**src/rtl/alu_seq_pkg.sv**
```systemverilog
// Shared op codes, ALU select codes, FSM states and default width for the sequencer.
// Latency: n/a (declarations only).
// Backpressure: n/a.
package alu_seq_pkg;

  localparam int DEFAULT_W = 24;

  // Command op codes; anything not listed here is illegal.
  localparam logic [2:0] OP_AND = 3'b000;
  localparam logic [2:0] OP_OR  = 3'b001;
  localparam logic [2:0] OP_ADD = 3'b010;
  localparam logic [2:0] OP_SUB = 3'b110;
  localparam logic [2:0] OP_SLT = 3'b111;

  // ALU result select.
  localparam logic [1:0] SEL_AND  = 2'b00;
  localparam logic [1:0] SEL_OR   = 2'b01;
  localparam logic [1:0] SEL_SUM  = 2'b10;
  localparam logic [1:0] SEL_LESS = 2'b11;

  typedef enum logic [1:0] {
    S_IDLE = 2'd0,
    S_EXEC = 2'd1,
    S_SLT2 = 2'd2,
    S_DONE = 2'd3
  } state_t;

  function automatic logic op_legal(input logic [2:0] op);
    case (op)
      OP_AND, OP_OR, OP_ADD, OP_SUB, OP_SLT: op_legal = 1'b1;
      default:                               op_legal = 1'b0;
    endcase
  endfunction

  // Only ADD and SUB report carry-out and signed overflow.
  function automatic logic op_arith(input logic [2:0] op);
    op_arith = (op == OP_ADD) || (op == OP_SUB);
  endfunction

endpackage

```
**src/rtl/alu_24bit.sv**
```systemverilog
// Combinational ALU: AND / OR / add-subtract / set-less-than pass-through.
// Latency: zero cycles, purely combinational.
// Backpressure: none; outputs follow inputs.
module alu_24bit #(
  parameter int W = alu_seq_pkg::DEFAULT_W
) (
  input  logic [W-1:0] a,
  input  logic [W-1:0] b,
  input  logic [1:0]   sel,
  input  logic         binv,
  input  logic         cin,
  input  logic         less,
  output logic [W-1:0] result,
  output logic         co,
  output logic         ovf
);
  import alu_seq_pkg::*;

  logic [W-1:0] b_eff;
  logic [W:0]   sum_full;

  assign b_eff    = binv ? ~b : b;
  assign sum_full = {1'b0, a} + {1'b0, b_eff} + {{W{1'b0}}, cin};
  assign co       = sum_full[W];
  // Signed overflow: operands agree in sign but the sum does not.
  assign ovf      = (a[W-1] == b_eff[W-1]) && (sum_full[W-1] != a[W-1]);

  // Select the result source.
  always_comb begin
    result = '0;
    case (sel)
      SEL_AND:  result = a & b_eff;
      SEL_OR:   result = a | b_eff;
      SEL_SUM:  result = sum_full[W-1:0];
      default:  result = {{(W-1){1'b0}}, less};
    endcase
  end

endmodule

```
**src/rtl/alu_op_sequencer.sv**
```systemverilog
// Command/response sequencer driving one shared ALU through IDLE/EXEC/SLT2/DONE.
// Latency: response 2 cycles after accept (AND/OR/ADD/SUB), 3 (SLT), 1 (illegal op).
// Backpressure: valid/ready both sides; one command in flight, response held until taken.
module alu_op_sequencer #(
  parameter int W = alu_seq_pkg::DEFAULT_W
) (
  input  logic         clk,
  input  logic         rst,
  input  logic         cmd_valid,
  output logic         cmd_ready,
  input  logic [2:0]   cmd_op,
  input  logic [W-1:0] cmd_a,
  input  logic [W-1:0] cmd_b,
  output logic         rsp_valid,
  input  logic         rsp_ready,
  output logic [W-1:0] rsp_result,
  output logic         rsp_co,
  output logic         rsp_ovf,
  output logic         rsp_zero,
  output logic         rsp_err
);
  import alu_seq_pkg::*;

  state_t state, state_nxt;

  logic [2:0]   op_q;
  logic [W-1:0] a_q, b_q;
  logic [W-1:0] result_q;
  logic         co_q;
  logic         less_q;

  logic [1:0]   alu_sel;
  logic         alu_binv, alu_cin, alu_less;
  logic [W-1:0] alu_result;
  logic         alu_co, alu_ovf;

  logic         accept;
  logic         in_done;
  logic         b_sign;

  assign accept  = cmd_valid && cmd_ready;
  assign in_done = (state == S_DONE);

  alu_24bit #(.W(W)) u_alu (
    .a      (a_q),
    .b      (b_q),
    .sel    (alu_sel),
    .binv   (alu_binv),
    .cin    (alu_cin),
    .less   (alu_less),
    .result (alu_result),
    .co     (alu_co),
    .ovf    (alu_ovf)
  );

  // State register; reset drops any in-flight command immediately.
  always_ff @(posedge clk or posedge rst) begin
    if (rst) state <= S_IDLE;
    else     state <= state_nxt;
  end

  // Next-state decode.
  always_comb begin
    state_nxt = state;
    case (state)
      S_IDLE: if (accept) state_nxt = op_legal(cmd_op) ? S_EXEC : S_DONE;
      S_EXEC: state_nxt = (op_q == OP_SLT) ? S_SLT2 : S_DONE;
      S_SLT2: state_nxt = S_DONE;
      S_DONE: if (rsp_ready) state_nxt = S_IDLE;
      default: state_nxt = S_IDLE;
    endcase
  end

  // Operand capture on accept, result/carry/less capture as the op executes.
  always_ff @(posedge clk or posedge rst) begin
    if (rst) begin
      op_q     <= '0;
      a_q      <= '0;
      b_q      <= '0;
      result_q <= '0;
      co_q     <= 1'b0;
      less_q   <= 1'b0;
    end else if (accept) begin
      op_q     <= cmd_op;
      a_q      <= cmd_a;
      b_q      <= cmd_b;
      result_q <= '0;
      co_q     <= 1'b0;
      less_q   <= 1'b0;
    end else if (state == S_EXEC) begin
      if (op_q == OP_SLT) begin
        // Sign of the difference corrected by overflow gives the true signed compare.
        less_q <= alu_result[W-1] ^ alu_ovf;
      end else begin
        result_q <= alu_result;
        co_q     <= op_arith(op_q) ? alu_co : 1'b0;
      end
    end else if (state == S_SLT2) begin
      result_q <= alu_result;
      co_q     <= 1'b0;
    end
  end

  // Handshake outputs, ALU controls and response flags.
  always_comb begin
    cmd_ready  = (state == S_IDLE) && !rst;
    rsp_valid  = in_done;

    alu_sel    = SEL_SUM;
    alu_binv   = 1'b0;
    alu_cin    = 1'b0;
    alu_less   = less_q;
    if (state == S_SLT2) begin
      alu_sel  = SEL_LESS;
      alu_binv = 1'b1;
      alu_cin  = 1'b1;
    end else begin
      case (op_q)
        OP_AND: alu_sel = SEL_AND;
        OP_OR:  alu_sel = SEL_OR;
        OP_SUB, OP_SLT: begin
          alu_sel  = SEL_SUM;
          alu_binv = 1'b1;
          alu_cin  = 1'b1;
        end
        default: alu_sel = SEL_SUM;
      endcase
    end

    // Overflow is derived from stored operands and result rather than kept in a flop.
    b_sign     = (op_q == OP_SUB) ? ~b_q[W-1] : b_q[W-1];
    rsp_result = in_done ? result_q : '0;
    rsp_co     = in_done && co_q;
    rsp_ovf    = in_done && op_arith(op_q) && (a_q[W-1] == b_sign) &&
                 (result_q[W-1] != a_q[W-1]);
    rsp_zero   = in_done && op_legal(op_q) && (result_q == '0);
    rsp_err    = in_done && !op_legal(op_q);
  end

endmodule

```
**config.mk**
```make
export PLATFORM = asap7
export DESIGN_NAME = alu_op_sequencer
export DESIGN_NICKNAME = d
export VERILOG_FILES = /design/src/rtl/alu_seq_pkg.sv /design/src/rtl/alu_24bit.sv /design/src/rtl/alu_op_sequencer.sv
export SDC_FILE = /design/constraint.sdc
export NUM_CORES = 1
export LEC_CHECK = 0
export ABC_AREA = 0
export BUFFER_PORTS_ARGS = -buffer_cell BUFx3_ASAP7_75t_R
export CELL_PAD_IN_SITES_DETAIL_PLACEMENT = 1
export CELL_PAD_IN_SITES_GLOBAL_PLACEMENT = 1
export CORE_MARGIN = 1
export CORE_UTILIZATION = 48
export CORNER = TC
export DETAILED_ROUTE_END_ITERATION = 8
export PLACE_DENSITY_LB_ADDON = 0.1
export SLEW_MARGIN = 25
export SYNTH_ARGS = -nofsm -noshare
export SYNTH_HDL_FRONTEND = slang
export SYNTH_SLANG_ARGS = --single-unit
```
**constraint.sdc**
```tcl
# times in ps, capacitances in fF
create_clock -name clk -period 700 [get_ports clk]
set_input_delay 140 -clock clk [delete_from_list [all_inputs] [get_ports clk]]
set_output_delay 140 -clock clk [all_outputs]
set_load 1 [all_outputs]
```
Word level (Yosys, flattened, before mapping). Cells that the tools add are included.

Register bits: 79. Input bits: 55. Output and inout bits: 30. Word-level logic and storage cells: 90.

Add/subtract/negate cells: 2. Equal/unequal tests: 20. Mux-type cells: 29. Bitwise logic cells: 5. Reductions and logical operators: 27.

Operator list (count): 2-to-1 mux 24 bit (6); case mux 24 bit (3 select lines) (1); adder 24 x 24 -> 25 bit (1); adder 25 x 1 -> 25 bit (1); bitwise AND 24 bit (1); logical NOT 24 bit (1); NOT 24 bit (1); OR 24 bit (1); 2-to-1 mux 1 bit (16); equality test 3 bit (second input constant) (4); logical AND 1 bit (10); OR reduction 5 bit (2); 2-to-1 mux 2 bit (4); case mux 2 bit (4 select lines) (1); equality test 2 bit (second input constant) (3); equality test 3 x 1 -> 1 bit (second input constant) (2); equality test 3 x 2 -> 1 bit (second input constant) (2); logical NOT 3 bit (2); AND reduction 2 bit (3); equality test 2 x 1 -> 1 bit (second input constant) (2); logical NOT 2 bit (2); != test 2 bit (second input constant) (2); case mux 2 bit (2 select lines) (1); nonzero test 2 bit (2); 9 further kinds (12).

Depth between registers and ports, before layout. Gate-level depths: netlist (run 1).

Word-level depth: 13. Depth in mapped cells: 16. Gate-level depth less buffers: 14.

Cells and area by module. Synthesis (run 1) repeated with hierarchy kept, for this count alone.

Cell total of the unflattened synthesis: 946. Area, all modules: 114.759 µm².

Modules (own cells, without submodules): alu_op_sequencer (instances 1, cells an instance 403, area an instance 57.795 µm², sequential area each 29.947 µm²); alu_24bit (instances 1, cells an instance 543, area an instance 56.964 µm², sequential area each 0.000 µm²).

Worst setup path after synthesis (run 1). Ideal clock, no wire load.

Path kind: input to register. Start: input port rst. End: register result_q[12]. Library setup time: 19.4 ps. Arrival time: 606.4 ps. Setup slack: 74.2 ps. Cell stages on the path: 9. Path buffers: 2. Cells stage by stage: INVx1 -> AND3x1 -> BUFx2 -> NAND2x1 -> AND3x1 -> OR3x1 -> BUFx2 -> OAI22x1 -> AO21x1.

Cells in the longest elaborated chain, start to end: 5.

RTL lines: start, declared (line alu_op_sequencer.sv:8) `input logic rst,`; logical NOT 1 bit (*) (line alu_op_sequencer.sv:106) `cmd_ready = (state == S_IDLE) && !rst;`; logical AND 1 bit (*) (line alu_op_sequencer.sv:106); net cmd_ready (line alu_op_sequencer.sv:10) `output logic cmd_ready,`; logical AND 1 bit (*) (line alu_op_sequencer.sv:41) `assign accept = cmd_valid && cmd_ready;`; != test 3 bit (no source line) or nonzero test 3 bit (tied branches); AND reduction 2 bit (no source line); end signal, assigned (line alu_op_sequencer.sv:95) `result_q <= alu_result;`; end signal, assigned (line alu_op_sequencer.sv:99) `result_q <= alu_result;`; end, declared (line alu_op_sequencer.sv:28) `logic [W-1:0] result_q;`.

The timed path passes the listed nets; every way through them passes the cells marked *. A chain may end at the register's enable or synchronous reset.

Worst setup path in the final report (run 1).
Start: register state[0]. End: register less_q (netlist: alu_less).

Cells in the longest elaborated chain, start to end: 11.

RTL lines: start, declared (line alu_op_sequencer.sv:24) `state_t state, state_nxt;`; start signal, assigned (line alu_op_sequencer.sv:59) `else state <= state_nxt;`; equality test 2 bit (line alu_op_sequencer.sv:113) `if (state == S_SLT2) begin`; 2-to-1 mux 1 bit (line alu_op_sequencer.sv:113); 2-to-1 mux 24 bit (line alu_24bit.sv:22) `assign b_eff = binv ? ~b : b;`; adder 24 x 24 -> 25 bit (line alu_24bit.sv:23) `assign sum_full = {1'b0, a} + {1'b0, b_eff} + {{W{1'b0}}, cin};`; adder 25 x 1 -> 25 bit (line alu_24bit.sv:23); != test 1 bit (line alu_24bit.sv:26) `assign ovf = (a[W-1] == b_eff[W-1]) && (sum_full[W-1] != a[W-1]);`; logical AND 1 bit (line alu_24bit.sv:26); bitwise XOR 1 bit (line alu_op_sequencer.sv:93) `less_q <= alu_result[W-1] ^ alu_ovf;`; 2-to-1 mux 1 bit (line alu_op_sequencer.sv:91) `if (op_q == OP_SLT) begin`; 2-to-1 mux 1 bit (line alu_op_sequencer.sv:90) `end else if (state == S_EXEC) begin`; 2-to-1 mux 1 bit (line alu_op_sequencer.sv:83) `end else if (accept) begin`; end signal, assigned (line alu_op_sequencer.sv:93); end, declared (line alu_op_sequencer.sv:30) `logic less_q;`.

Parallel ways exist; a longest one is shown, timed or not. The select of a mux whose other input is x is not followed.

==> impl_summary.log, run 1 <==
[metrics] share of the cycle needed by the critical path after routing: 0.836
[metrics] largest net degree at the start of global routing: 80
[metrics] number of synthesized register bits: 79
[metrics] critical path arrival: 645 ps
[metrics] final hold violations: 0
[metrics] critical path required time: between 700 and 800 ps
[metrics] Synth warnings: 1
[metrics] library cell with the largest summed area after synthesis: DFFASRHQNx1_ASAP7_75t_R
[metrics] gr ovfl total: 0
[metrics] category of the critical setup timing path: flip-flop to flip-flop
[metrics] most area-consuming cells after synthesis: DFFASRHQNx1_ASAP7_75t_R, XNOR2x2_ASAP7_75t_R, OA21x2_ASAP7_75t_R
[metrics] number of standard-cell rows in the floorplan: 54
[metrics] routed via count divided by cell count: 7.33
[metrics] fraction of post-synthesis cell area in the top cell type by area: 0.290
[metrics] kind of end point of the critical path: flip-flop
[metrics] CTS tree: built
[metrics] commonest cells in the synthesized netlist: DFFASRHQNx1_ASAP7_75t_R, XNOR2x2_ASAP7_75t_R, OA21x2_ASAP7_75t_R, INVx1_ASAP7_75t_R, OR2x2_ASAP7_75t_R
[metrics] complex-gate fraction of the synthesized area: 0.277
[metrics] Syn Inst Count: about 760
[metrics] max_slew headroom: 0.364
[metrics] number of port buffers: 84
[metrics] Buffers & Inverters on Critical Path: 2
[metrics] ANT nets after route: 0
[metrics] area fraction in and, or, nand and nor cells after synthesis: 0.205
[metrics] Tightest Hold Check Type: flip-flop to flip-flop
[metrics] number of max-capacitance violations reported: 0
[metrics] asr flop ratio synth: 1.00
[metrics] netlist area before placement: roughly 100 um2
[metrics] adder-cell share of the synthesized area: 0.0299
[metrics] number of sinks on the clock net: just under 80
[metrics] count of cells resized by post-cts repair: 0
[metrics] weighted congestion at the end of routability-driven global placement: approximately 0.57
[metrics] largest clock skew in the final design: around 5 ps
[metrics] Core Region: approximately 210 um2
[metrics] dominant synthesized flop cell: DFFASRHQNx1_ASAP7_75t_R
[metrics] number of clock buffers inserted by TritonCTS: 9
[metrics] register clock-pin slew on the reported worst setup and hold paths: 28 ps
[metrics] standard cell with the maximum stage delay on the critical path: DFFASRHQNx1_ASAP7_75t_R
[metrics] number of remaining DRC errors: 0
[metrics] type of element launching the critical path: flip-flop
[metrics] fraction of synthesized cell area in xor and xnor cells: 0.134
[metrics] total inserted antenna cells: 0
[metrics] detailed placer's ending HPWL: roughly 1.8 mm
[metrics] library cell with the highest instance count after synthesis: DFFASRHQNx1_ASAP7_75t_R
[metrics] Die Footprint: ~280 um2
[metrics] share of layout cells above drive strength 1: 0.462
[metrics] setup TNS: 0 ps
[metrics] maximum level of the CTS H-tree: 3
[metrics] overall track demand over capacity in global routing: 0.103
[metrics] Final Slew Violations: 0
[metrics] drt wl/cell: about 2.3 um
[metrics] worst stage delay on the critical path: between 90 and 100 ps
[metrics] post-synthesis sequential area ratio: 0.290
[metrics] global-route wire length before repair: 3.71 mm
[metrics] Post-CTS Setup Bufs: 0
[metrics] DR vias: ~7400
[metrics] via count of the first global-routing pass: 7128
[metrics] clock buffer depth: 2
[metrics] run status: finished clean
[metrics] syn avg cell area: about 0.14 um2
[metrics] count of boundary I/O pins: 85
[metrics] clock tree root buffer cell: BUFx4_ASAP7_75t_R
[metrics] actual slew at the worst max-slew pin: 203 ps
[metrics] cells along the critical path: INVx3, OA21x2, BUFx3, XNOR2x2, XNOR2x2, AND2x2, AND5x2, AOI221x1, OR4x1, OA211x2, XNOR2x1, OA211x2
[metrics] Max Fclk: 1.71 GHz
[metrics] worst-path fanout max: 24
[metrics] Final Net Count: 951
[metrics] final WL: between 2 and 2.5 mm
[metrics] Die X: around 17 um
[metrics] cts hold-fix bufs: 0
[metrics] height of the chip: approximately 17 um
[metrics] setup repair after global routing missed its margin: no
[metrics] post-synth cell types: 47
[metrics] kind of cell adding the most delay to the critical path: compound AO/OA/AOI/OAI gates
[metrics] effective utilization at floorplan: 0.484
[metrics] detailed-routing iteration count for the pre-antenna-repair pass: 4
[metrics] clock latency reported for the late side of the worst-skew pair: 67 ps
[metrics] combinational family with the most area after synthesis: compound AO/OA/AOI/OAI gates
[metrics] clock period minus final worst setup slack: a little under 600 ps
[metrics] number of setup violations in the final report: 0
[metrics] initial detailed-routing violation count: around 230
[metrics] signed area change from the synthesized netlist to the final layout: 12.1%
## metrics by stage
step           hold WS, ps   util  instance area, um2  instances  setup slack, ps
3_5_place_dp          63.2  0.534                 114        992              126
2_1_floorplan         59.2      -                 107        842             74.2
5_1_grt               63.5  0.542                 116       1008              101
6_report              61.8  0.542                 116       1008              115
4_1_cts               62.1  0.542                 116       1008              119
3_3_place_gp          61.8  0.534                 114        992              137
## worst paths after layout
path / startpoint / to / slack, ps / depth (start not counted)
min in group asynchronous: rst / b_q[2]$_DFFE_PP0P_ / 105 / 3
worst max register to register: state[0]$_DFFE_PP0P_ / alu_less$_DFFE_PP0P_ / 115 / 12
worst min register to register: result_q[8]$_DFFE_PP0P_ / result_q[8]$_DFFE_PP0P_ / 62 / 1
worst min-delay path: result_q[8]$_DFFE_PP0P_ / result_q[8]$_DFFE_PP0P_ / 62 / 1
worst max-delay path: state[0]$_DFFE_PP0P_ / alu_less$_DFFE_PP0P_ / 115 / 12
max in group asynchronous: rst / a_q[18]$_DFFE_PP0P_ / 545 / 3
## worst register-to-register path: cells and delay by family, from the launching register on
family,cells,stage delay [ps]
DFF,1,95
AOI/OAI and AO/OA,4,187
buffers and inverters,2,86
xor gates and xnor gates,3,105
and+or+nand+nor,3,105
## state kept, by name, indices dropped and copies added (netlist names)
name and cells:
a_q 24, b_q 24, result_q 24, op_q 3, state 2, alu_less 1
co_q 1
## placed cells by master, fill, tap and decap left out, types with 9 or more instances in the layout
cell	netlist	routed
XNOR2x2_ASAP7_75t_R	78	78
MAJx2_ASAP7_75t_R	22	22
NOR2x1_ASAP7_75t_R	45	45
BUFx3_ASAP7_75t_R	3	89
AND2x2_ASAP7_75t_R	22	22
AO21x1_ASAP7_75t_R	53	53
OA22x2_ASAP7_75t_R	9	9
OA21x2_ASAP7_75t_R	66	66
OR2x2_ASAP7_75t_R	58	58
TIEHIx1_ASAP7_75t_R	1	79
DFFASRHQNx1_ASAP7_75t_R	79	79
BUFx4_ASAP7_75t_R	0	9
OR3x1_ASAP7_75t_R	12	12
OA211x2_ASAP7_75t_R	24	24
AND3x1_ASAP7_75t_R	21	21
INVx1_ASAP7_75t_R	58	57
OAI22x1_ASAP7_75t_R	26	26
NAND2x1_ASAP7_75t_R	48	48
## layout make-up
class                   instances  area (um2)
fillers                      1529        97.6
multi-input cells             576        66.7
flip-flops and latches         79        29.9
repair buffers                 91        8.08
tie cells                      79        3.46
well taps                     108        3.15
inverters                      59        2.62
clock buffers                  11        1.30
clock inverters                 5       0.481
## logic make-up (layout without fill, tap and decap cells)
logic type | after synthesis | after routing
AOI/OAI and AO/OA | 237 | 237
and+or+nand+nor | 230 | 230
buffers and inverters | 108 | 166
xor gates and xnor gates | 86 | 86
DFF | 79 | 79
adders and majority gates | 23 | 23
other | 1 | 79
## layer usage
metal  global-route usage  vias up  part of all wire  wire length [um]
M2                  0.249     4189              0.42               967
M5                 0.0173        0             0.017                40
M3                  0.205      333              0.49              1130
M6                      0        0                 0                 0
M4                 0.0268       40             0.078               181
M7                      0        -                 0                 0
M1                      -     2827                 -                 -
Power of run 1 is not shown: default switching activity piles up to over one toggle a cycle in this logic, so the estimate is an artifact.
==> run 2, diff against run 1 <==
--- a/config.mk
+++ b/config.mk
@@ -10,7 +10,7 @@
 export CELL_PAD_IN_SITES_DETAIL_PLACEMENT = 1
 export CELL_PAD_IN_SITES_GLOBAL_PLACEMENT = 1
 export CORE_MARGIN = 1
-export CORE_UTILIZATION = 48
+export CORE_UTILIZATION = 44
 export CORNER = TC
 export DETAILED_ROUTE_END_ITERATION = 8
 export PLACE_DENSITY_LB_ADDON = 0.1
==> constraint.sdc (replaced) <==
# times in ps, capacitances in fF
create_clock -name clk -period 470 [get_ports clk]
set_input_delay 94 -clock clk [delete_from_list [all_inputs] [get_ports clk]]
set_output_delay 94 -clock clk [all_outputs]
set_load 1 [all_outputs]
==> impl_summary.log, run 2 (synthesis results as in run 1) <==
[metrics] number of cells on the critical path: 13
[metrics] wire length on M3: 1.21 mm
[metrics] global-route wire length before repair: a little under 4 mm
[metrics] count of boundary I/O pins: between 80 and 90
[metrics] drt wl/cell: between 2 and 2.5 um
[metrics] worst stage delay on the critical path: approximately 66 ps
[metrics] number of port buffers: 84
[metrics] Final Net Count: 1018
[metrics] actual slew at the worst max-slew pin: around 160 ps
[metrics] signed area change from the synthesized netlist to the final layout: 18.4%
[metrics] worst-case setup margin in the final layout: -7.68 ps
[metrics] M2 layer wirelength in the final routing: 1.01 mm
[metrics] setup repair after global routing missed its margin: yes
[metrics] share of layout cells above drive strength 1: 0.502
[metrics] Tightest Hold Check Type: primary input to flip-flop
[metrics] overall track demand over capacity in global routing: 0.0994
[metrics] maximum level of the CTS H-tree: 3
[metrics] final hold slack: 39.4 ps
[metrics] DR vias: 7742
[metrics] Die Footprint: between 200 and 300 um2
[metrics] weighted congestion at the end of routability-driven global placement: between 0.5 and 0.6
[metrics] number of standard-cell rows in the floorplan: 56
[metrics] number of fill cells: between 1500 and 2000
[metrics] Max Fclk: approximately 2.1 GHz
[metrics] number of remaining DRC errors: 0
[metrics] largest clock skew in the final design: approximately 4.8 ps
[metrics] Die X: around 17 um
[metrics] ANT nets after route: 0
[metrics] largest net degree at the start of global routing: 80
[metrics] effective utilization at floorplan: 0.447
[metrics] register clock-pin slew on the reported worst setup and hold paths: approximately 24 ps
[metrics] leading cell types in the layout, fill and taps excluded: BUFx3_ASAP7_75t_R, DFFASRHQNx1_ASAP7_75t_R, TIEHIx1_ASAP7_75t_R, XNOR2x2_ASAP7_75t_R, OA21x2_ASAP7_75t_R
[metrics] type of element launching the critical path: flip-flop
[metrics] number of cells on the worst hold path: 2
[metrics] total inserted antenna cells: 0
[metrics] kind of end point of the critical path: flip-flop
[metrics] routed via count divided by cell count: 7.18
[metrics] Core Region: around 230 um2
[metrics] commonest non-fill, non-tap cell in the layout: BUFx3_ASAP7_75t_R
[metrics] CTS tree: built
[metrics] max_slew headroom: 0.514
[metrics] Buffers & Inverters on Critical Path: 2
[metrics] dpl cell area: 118 um2
[metrics] run status: finished, violations left
[metrics] M4 WL post-DR: about 170 um
[metrics] height of the chip: approximately 17 um
[metrics] post-placement setup slack: -12.0 ps
[metrics] launch point of the worst path: op_q[2]$_DFFE_PP0P_
[metrics] violated checks: negative setup slack
[metrics] critical path arrival: 528 ps
[metrics] cells along the critical path: OR2x6, OA21x2, BUFx6f, XNOR2x2, OR4x1, AO21x1, NAND3x1, AOI221x1, BUFx3, AOI211x1, OA211x2, XNOR2x1, OA211x2
[metrics] via count of the first global-routing pass: approximately 7400
[metrics] kind of cell adding the most delay to the critical path: compound AO/OA/AOI/OAI gates
[metrics] worst-path fanout max: 7
[metrics] clock tree root buffer cell: BUFx4_ASAP7_75t_R
[metrics] area taken by flip-flops and latches: ~30 um2
[metrics] gr ovfl total: 0
[metrics] detailed-routing iteration count for the pre-antenna-repair pass: 4
[metrics] final hold violations: 0
[metrics] FF-to-FF setup slack: -8 ps
[metrics] clock buffer depth: 2
[metrics] Final Slew Violations: 0
[metrics] standard cell with the maximum stage delay on the critical path: DFFASRHQNx1_ASAP7_75t_R
[metrics] share of the cycle needed by the critical path after routing: 1.02
[metrics] final WL: about 2.5 mm
[metrics] number of setup violations in the final report: 3
[metrics] cts hold-fix bufs: 0
[metrics] final cell area excluding filler cells: between 100 and 150 um2
[metrics] beginning of the worst register-to-register path: op_q[2]$_DFFE_PP0P_
[metrics] number of clock buffers inserted by TritonCTS: 9
[metrics] crit path capture: alu_less$_DFFE_PP0P_
[metrics] category of the critical setup timing path: flip-flop to flip-flop
[metrics] multi-input gate area in the final layout: roughly 67 um2
[metrics] critical path required time: roughly 520 ps
[metrics] clock period minus final worst setup slack: 478 ps
[metrics] depth of the worst register-to-register path: 13
[metrics] Top cell by count, worst path: OA211x2_ASAP7_75t_R
[metrics] detailed placer's ending HPWL: 1.92 mm
[metrics] initial detailed-routing violation count: between 150 and 200
[metrics] number of sinks on the clock net: 79
[metrics] clock latency reported for the late side of the worst-skew pair: 66 ps
[metrics] RR Endpoint: alu_less$_DFFE_PP0P_
[metrics] number of max-capacitance violations reported: 0
[metrics] registers with the most flip-flops: a_q x24, b_q x24, result_q x24
[run 2: layout make-up]
type	instances	share of cell area
sequential	79	0.245
timing repair buffer	158	0.119
tap	112	0.0267
clock buffer	12	0.0110
clock inverter	4	0.00286
inverter	59	0.0215
tie	79	0.0283
multi-input combinational	576	0.546
[run 2: stage by stage]
step                      cells  utilization  TNS [ps]
after floorplan             842            -     -74.4
after global placement     1041        0.512     -4.14
after detailed placement   1041        0.512     -36.0
after CTS                  1066        0.523     -8.66
after global routing       1079        0.529     -70.4
final                      1079        0.529     -15.1
[run 2: how the worst min path moves through the flow]
stage	from	endpoint	slack (ps)
2_1_floorplan	result_q[0]$_DFFE_PP0P_	result_q[0]$_DFFE_PP0P_	59
3_3_place_gp	result_q[17]$_DFFE_PP0P_	result_q[17]$_DFFE_PP0P_	62
3_5_place_dp	result_q[10]$_DFFE_PP0P_	result_q[10]$_DFFE_PP0P_	62
4_1_cts	rsp_ready	state[0]$_DFFE_PP0P_	35
5_1_grt	rsp_ready	state[0]$_DFFE_PP0P_	34
6_report	rsp_ready	state[0]$_DFFE_PP0P_	39
[run 2: metal layers]
layer,global-route usage,vias to the layer above,part of all wire
M7,0,-,0
M6,0,0,0
M5,0.0275,0,0.029
M4,0.0215,56,0.067
M3,0.201,355,0.49
M2,0.235,4371,0.41
M1,-,2960,-
[run 2: what timing repair did]
action,CTS,global route
resized for setup,3,2
pin swaps,11,20
gates cloned,1,0
hold endpoints to repair,0,0
setup buffers,8,13
endpoints found under the setup margin,4,8
Power of run 2 is left out for the same reason.
==> run 3, diff against run 2 <==
--- a/config.mk
+++ b/config.mk
@@ -9,7 +9,8 @@
 export BUFFER_PORTS_ARGS = -buffer_cell BUFx3_ASAP7_75t_R
 export CELL_PAD_IN_SITES_DETAIL_PLACEMENT = 1
 export CELL_PAD_IN_SITES_GLOBAL_PLACEMENT = 1
-export CORE_MARGIN = 1
+export CORE_ASPECT_RATIO = 1.4
+export CORE_MARGIN = 2.5
 export CORE_UTILIZATION = 44
 export CORNER = TC
 export DETAILED_ROUTE_END_ITERATION = 8
==> impl_summary.log, run 3 (synthesis results as in run 1) <==
[metrics] initial detailed-routing violation count: about 110
[metrics] kind of end point of the critical path: flip-flop
[metrics] drt wl/cell: 2.45 um
[metrics] clock tree root buffer cell: BUFx4_ASAP7_75t_R
[metrics] multi-input gate area in the final layout: roughly 67 um2
[metrics] Final Slew Violations: 0
[metrics] commonest non-fill, non-tap cell in the layout: BUFx3_ASAP7_75t_R
[metrics] area taken by flip-flops and latches: approximately 30 um2
[metrics] register clock-pin slew on the reported worst setup and hold paths: around 28 ps
[metrics] Max Fclk: between 2 and 2.5 GHz
[metrics] number of clock buffers inserted by TritonCTS: 9
[metrics] cells along the critical path: OR2x6, OA21x2, XNOR2x2, FAx1, INVx1, AO21x1, AOI21x1, AO21x2, AO31x2, AO21x1, AOI21x1, OA21x2, XNOR2x2, AO221x1
[metrics] routed via count divided by cell count: 7.05
[metrics] share of layout cells above drive strength 1: 0.498
[metrics] Tightest Hold Check Type: primary input to flip-flop
[metrics] M2 layer wirelength in the final routing: approximately 1.0 mm
[metrics] standard cell with the maximum stage delay on the critical path: DFFASRHQNx1_ASAP7_75t_R
[metrics] number of fill cells: between 1500 and 2000
[metrics] run status: finished, violations left
[metrics] count of boundary I/O pins: 85
[metrics] CTS tree: built
[metrics] critical path arrival: around 530 ps
[metrics] number of port buffers: 84
[metrics] registers with the most flip-flops: a_q x24, b_q x24, result_q x24
[metrics] worst stage delay on the critical path: ~68 ps
[metrics] gr ovfl total: 0
[metrics] signed area change from the synthesized netlist to the final layout: 18.5%
[metrics] violated checks: negative setup slack
[metrics] global-route wire length before repair: 4.03 mm
[metrics] number of standard-cell rows in the floorplan: 66
[metrics] effective utilization at floorplan: 0.449
[metrics] critical path required time: around 520 ps
[metrics] final WL: about 2.7 mm
[metrics] clock period minus final worst setup slack: about 470 ps
[metrics] cts hold-fix bufs: 0
[metrics] Die Footprint: slightly above 400 um2
[metrics] setup repair after global routing missed its margin: yes
[metrics] largest net degree at the start of global routing: 80
[metrics] Die X: 17.9 um
[metrics] type of element launching the critical path: flip-flop
[metrics] overall track demand over capacity in global routing: 0.0756
[metrics] clock latency reported for the late side of the worst-skew pair: between 60 and 70 ps
[metrics] worst-path fanout max: 5
[metrics] DR vias: ~7700
[metrics] fin util: 0.532
[metrics] leading cell types in the layout, fill and taps excluded: BUFx3_ASAP7_75t_R, DFFASRHQNx1_ASAP7_75t_R, TIEHIx1_ASAP7_75t_R, XNOR2x2_ASAP7_75t_R, OA21x2_ASAP7_75t_R
[metrics] number of max-capacitance violations reported: 0
[metrics] ANT nets after route: 0
[metrics] total inserted antenna cells: 0
[metrics] share of the cycle needed by the critical path after routing: 1.01
[metrics] number of setup violations in the final report: 8
[metrics] number of sinks on the clock net: 79
[metrics] M4 WL post-DR: approximately 200 um
[metrics] Core Region: approximately 230 um2
[metrics] largest clock skew in the final design: approximately 5.2 ps
[metrics] max_slew headroom: 0.523
[metrics] maximum level of the CTS H-tree: 3
[metrics] detailed placer's ending HPWL: ~2.1 mm
[metrics] detailed-routing iteration count for the pre-antenna-repair pass: 4
[metrics] final hold violations: 0
[metrics] wire length on M3: ~1.4 mm
[metrics] number of remaining DRC errors: 0
[metrics] category of the critical setup timing path: flip-flop to flip-flop
[metrics] height of the chip: around 23 um
[metrics] via count of the first global-routing pass: 7438
[metrics] Final Net Count: ~1000
[metrics] actual slew at the worst max-slew pin: 153 ps
[metrics] weighted congestion at the end of routability-driven global placement: roughly 0.57
[metrics] clock buffer depth: 2
[metrics] worst-case setup margin in the final layout: -4.73 ps
[run 3: worst paths after layout]
check / cells past startpoint / slack [ps] / from / endpoint
max in group asynchronous: 3 / 362 / rst / b_q[16]$_DFFE_PP0P_
setup reg to reg: 14 / -5 / op_q[2]$_DFFE_PP0P_ / result_q[18]$_DFFE_PP0P_
setup / recovery: 14 / -5 / op_q[2]$_DFFE_PP0P_ / result_q[18]$_DFFE_PP0P_
hold / removal: 2 / 32 / rsp_ready / state[1]$_DFFE_PP0P_
hold reg to reg: 1 / 62 / result_q[8]$_DFFE_PP0P_ / result_q[8]$_DFFE_PP0P_
min in group asynchronous: 3 / 59 / rst / result_q[4]$_DFFE_PP0P_
[run 3: through the flow]
stage | instance area, um2 | std cells | worst slack (ps) | hold WS [ps] | TNS, ps
3_3_place_gp | 119 | 1057 | -2.48 | 61.7 | -2.48
6_report | 122 | 1089 | -4.73 | 31.6 | -26.7
2_1_floorplan | 107 | 842 | -27.4 | 59.2 | -74.4
3_5_place_dp | 119 | 1057 | -8.85 | 62.7 | -42.6
5_1_grt | 122 | 1089 | -16.7 | 26.4 | -140
4_1_cts | 121 | 1078 | -2.62 | 28.4 | -2.62
[run 3: layer usage]
metal	share of wire	GRT usage
M2	0.38	0.156
M3	0.51	0.161
M4	0.076	0.0273
M5	0.028	0.0209
M6	0	0
M7	0	0
[run 3: layout make-up]
cell class / count / share of cell area
flip-flops and latches: 79 / 0.245
multi-input cells: 576 / 0.545
repair buffers: 148 / 0.114
inverters: 59 / 0.0216
tie cells: 79 / 0.0282
well taps: 132 / 0.0315
clock buffers: 12 / 0.0120
clock inverters: 4 / 0.00262
[run 3: critical path: cells and delay by family (launching register included)]
| family | cells | cell delay (ps) |
|---|---|---|
| buffers and inverters | 1 | 19 |
| xor gates and xnor gates | 2 | 72 |
| and+or+nand+nor | 1 | 29 |
| AOI/OAI and AO/OA | 9 | 236 |
| adders and majority gates | 1 | 28 |
| DFF | 1 | 68 |
[run 3: repair_timing]
item	CTS	global route
gates cloned	0	3
setup buffers	5	8
pin swaps	6	14
setup endpoints to repair	8	9
gates resized for setup	6	6
Power of run 3 is left out for the same reason.
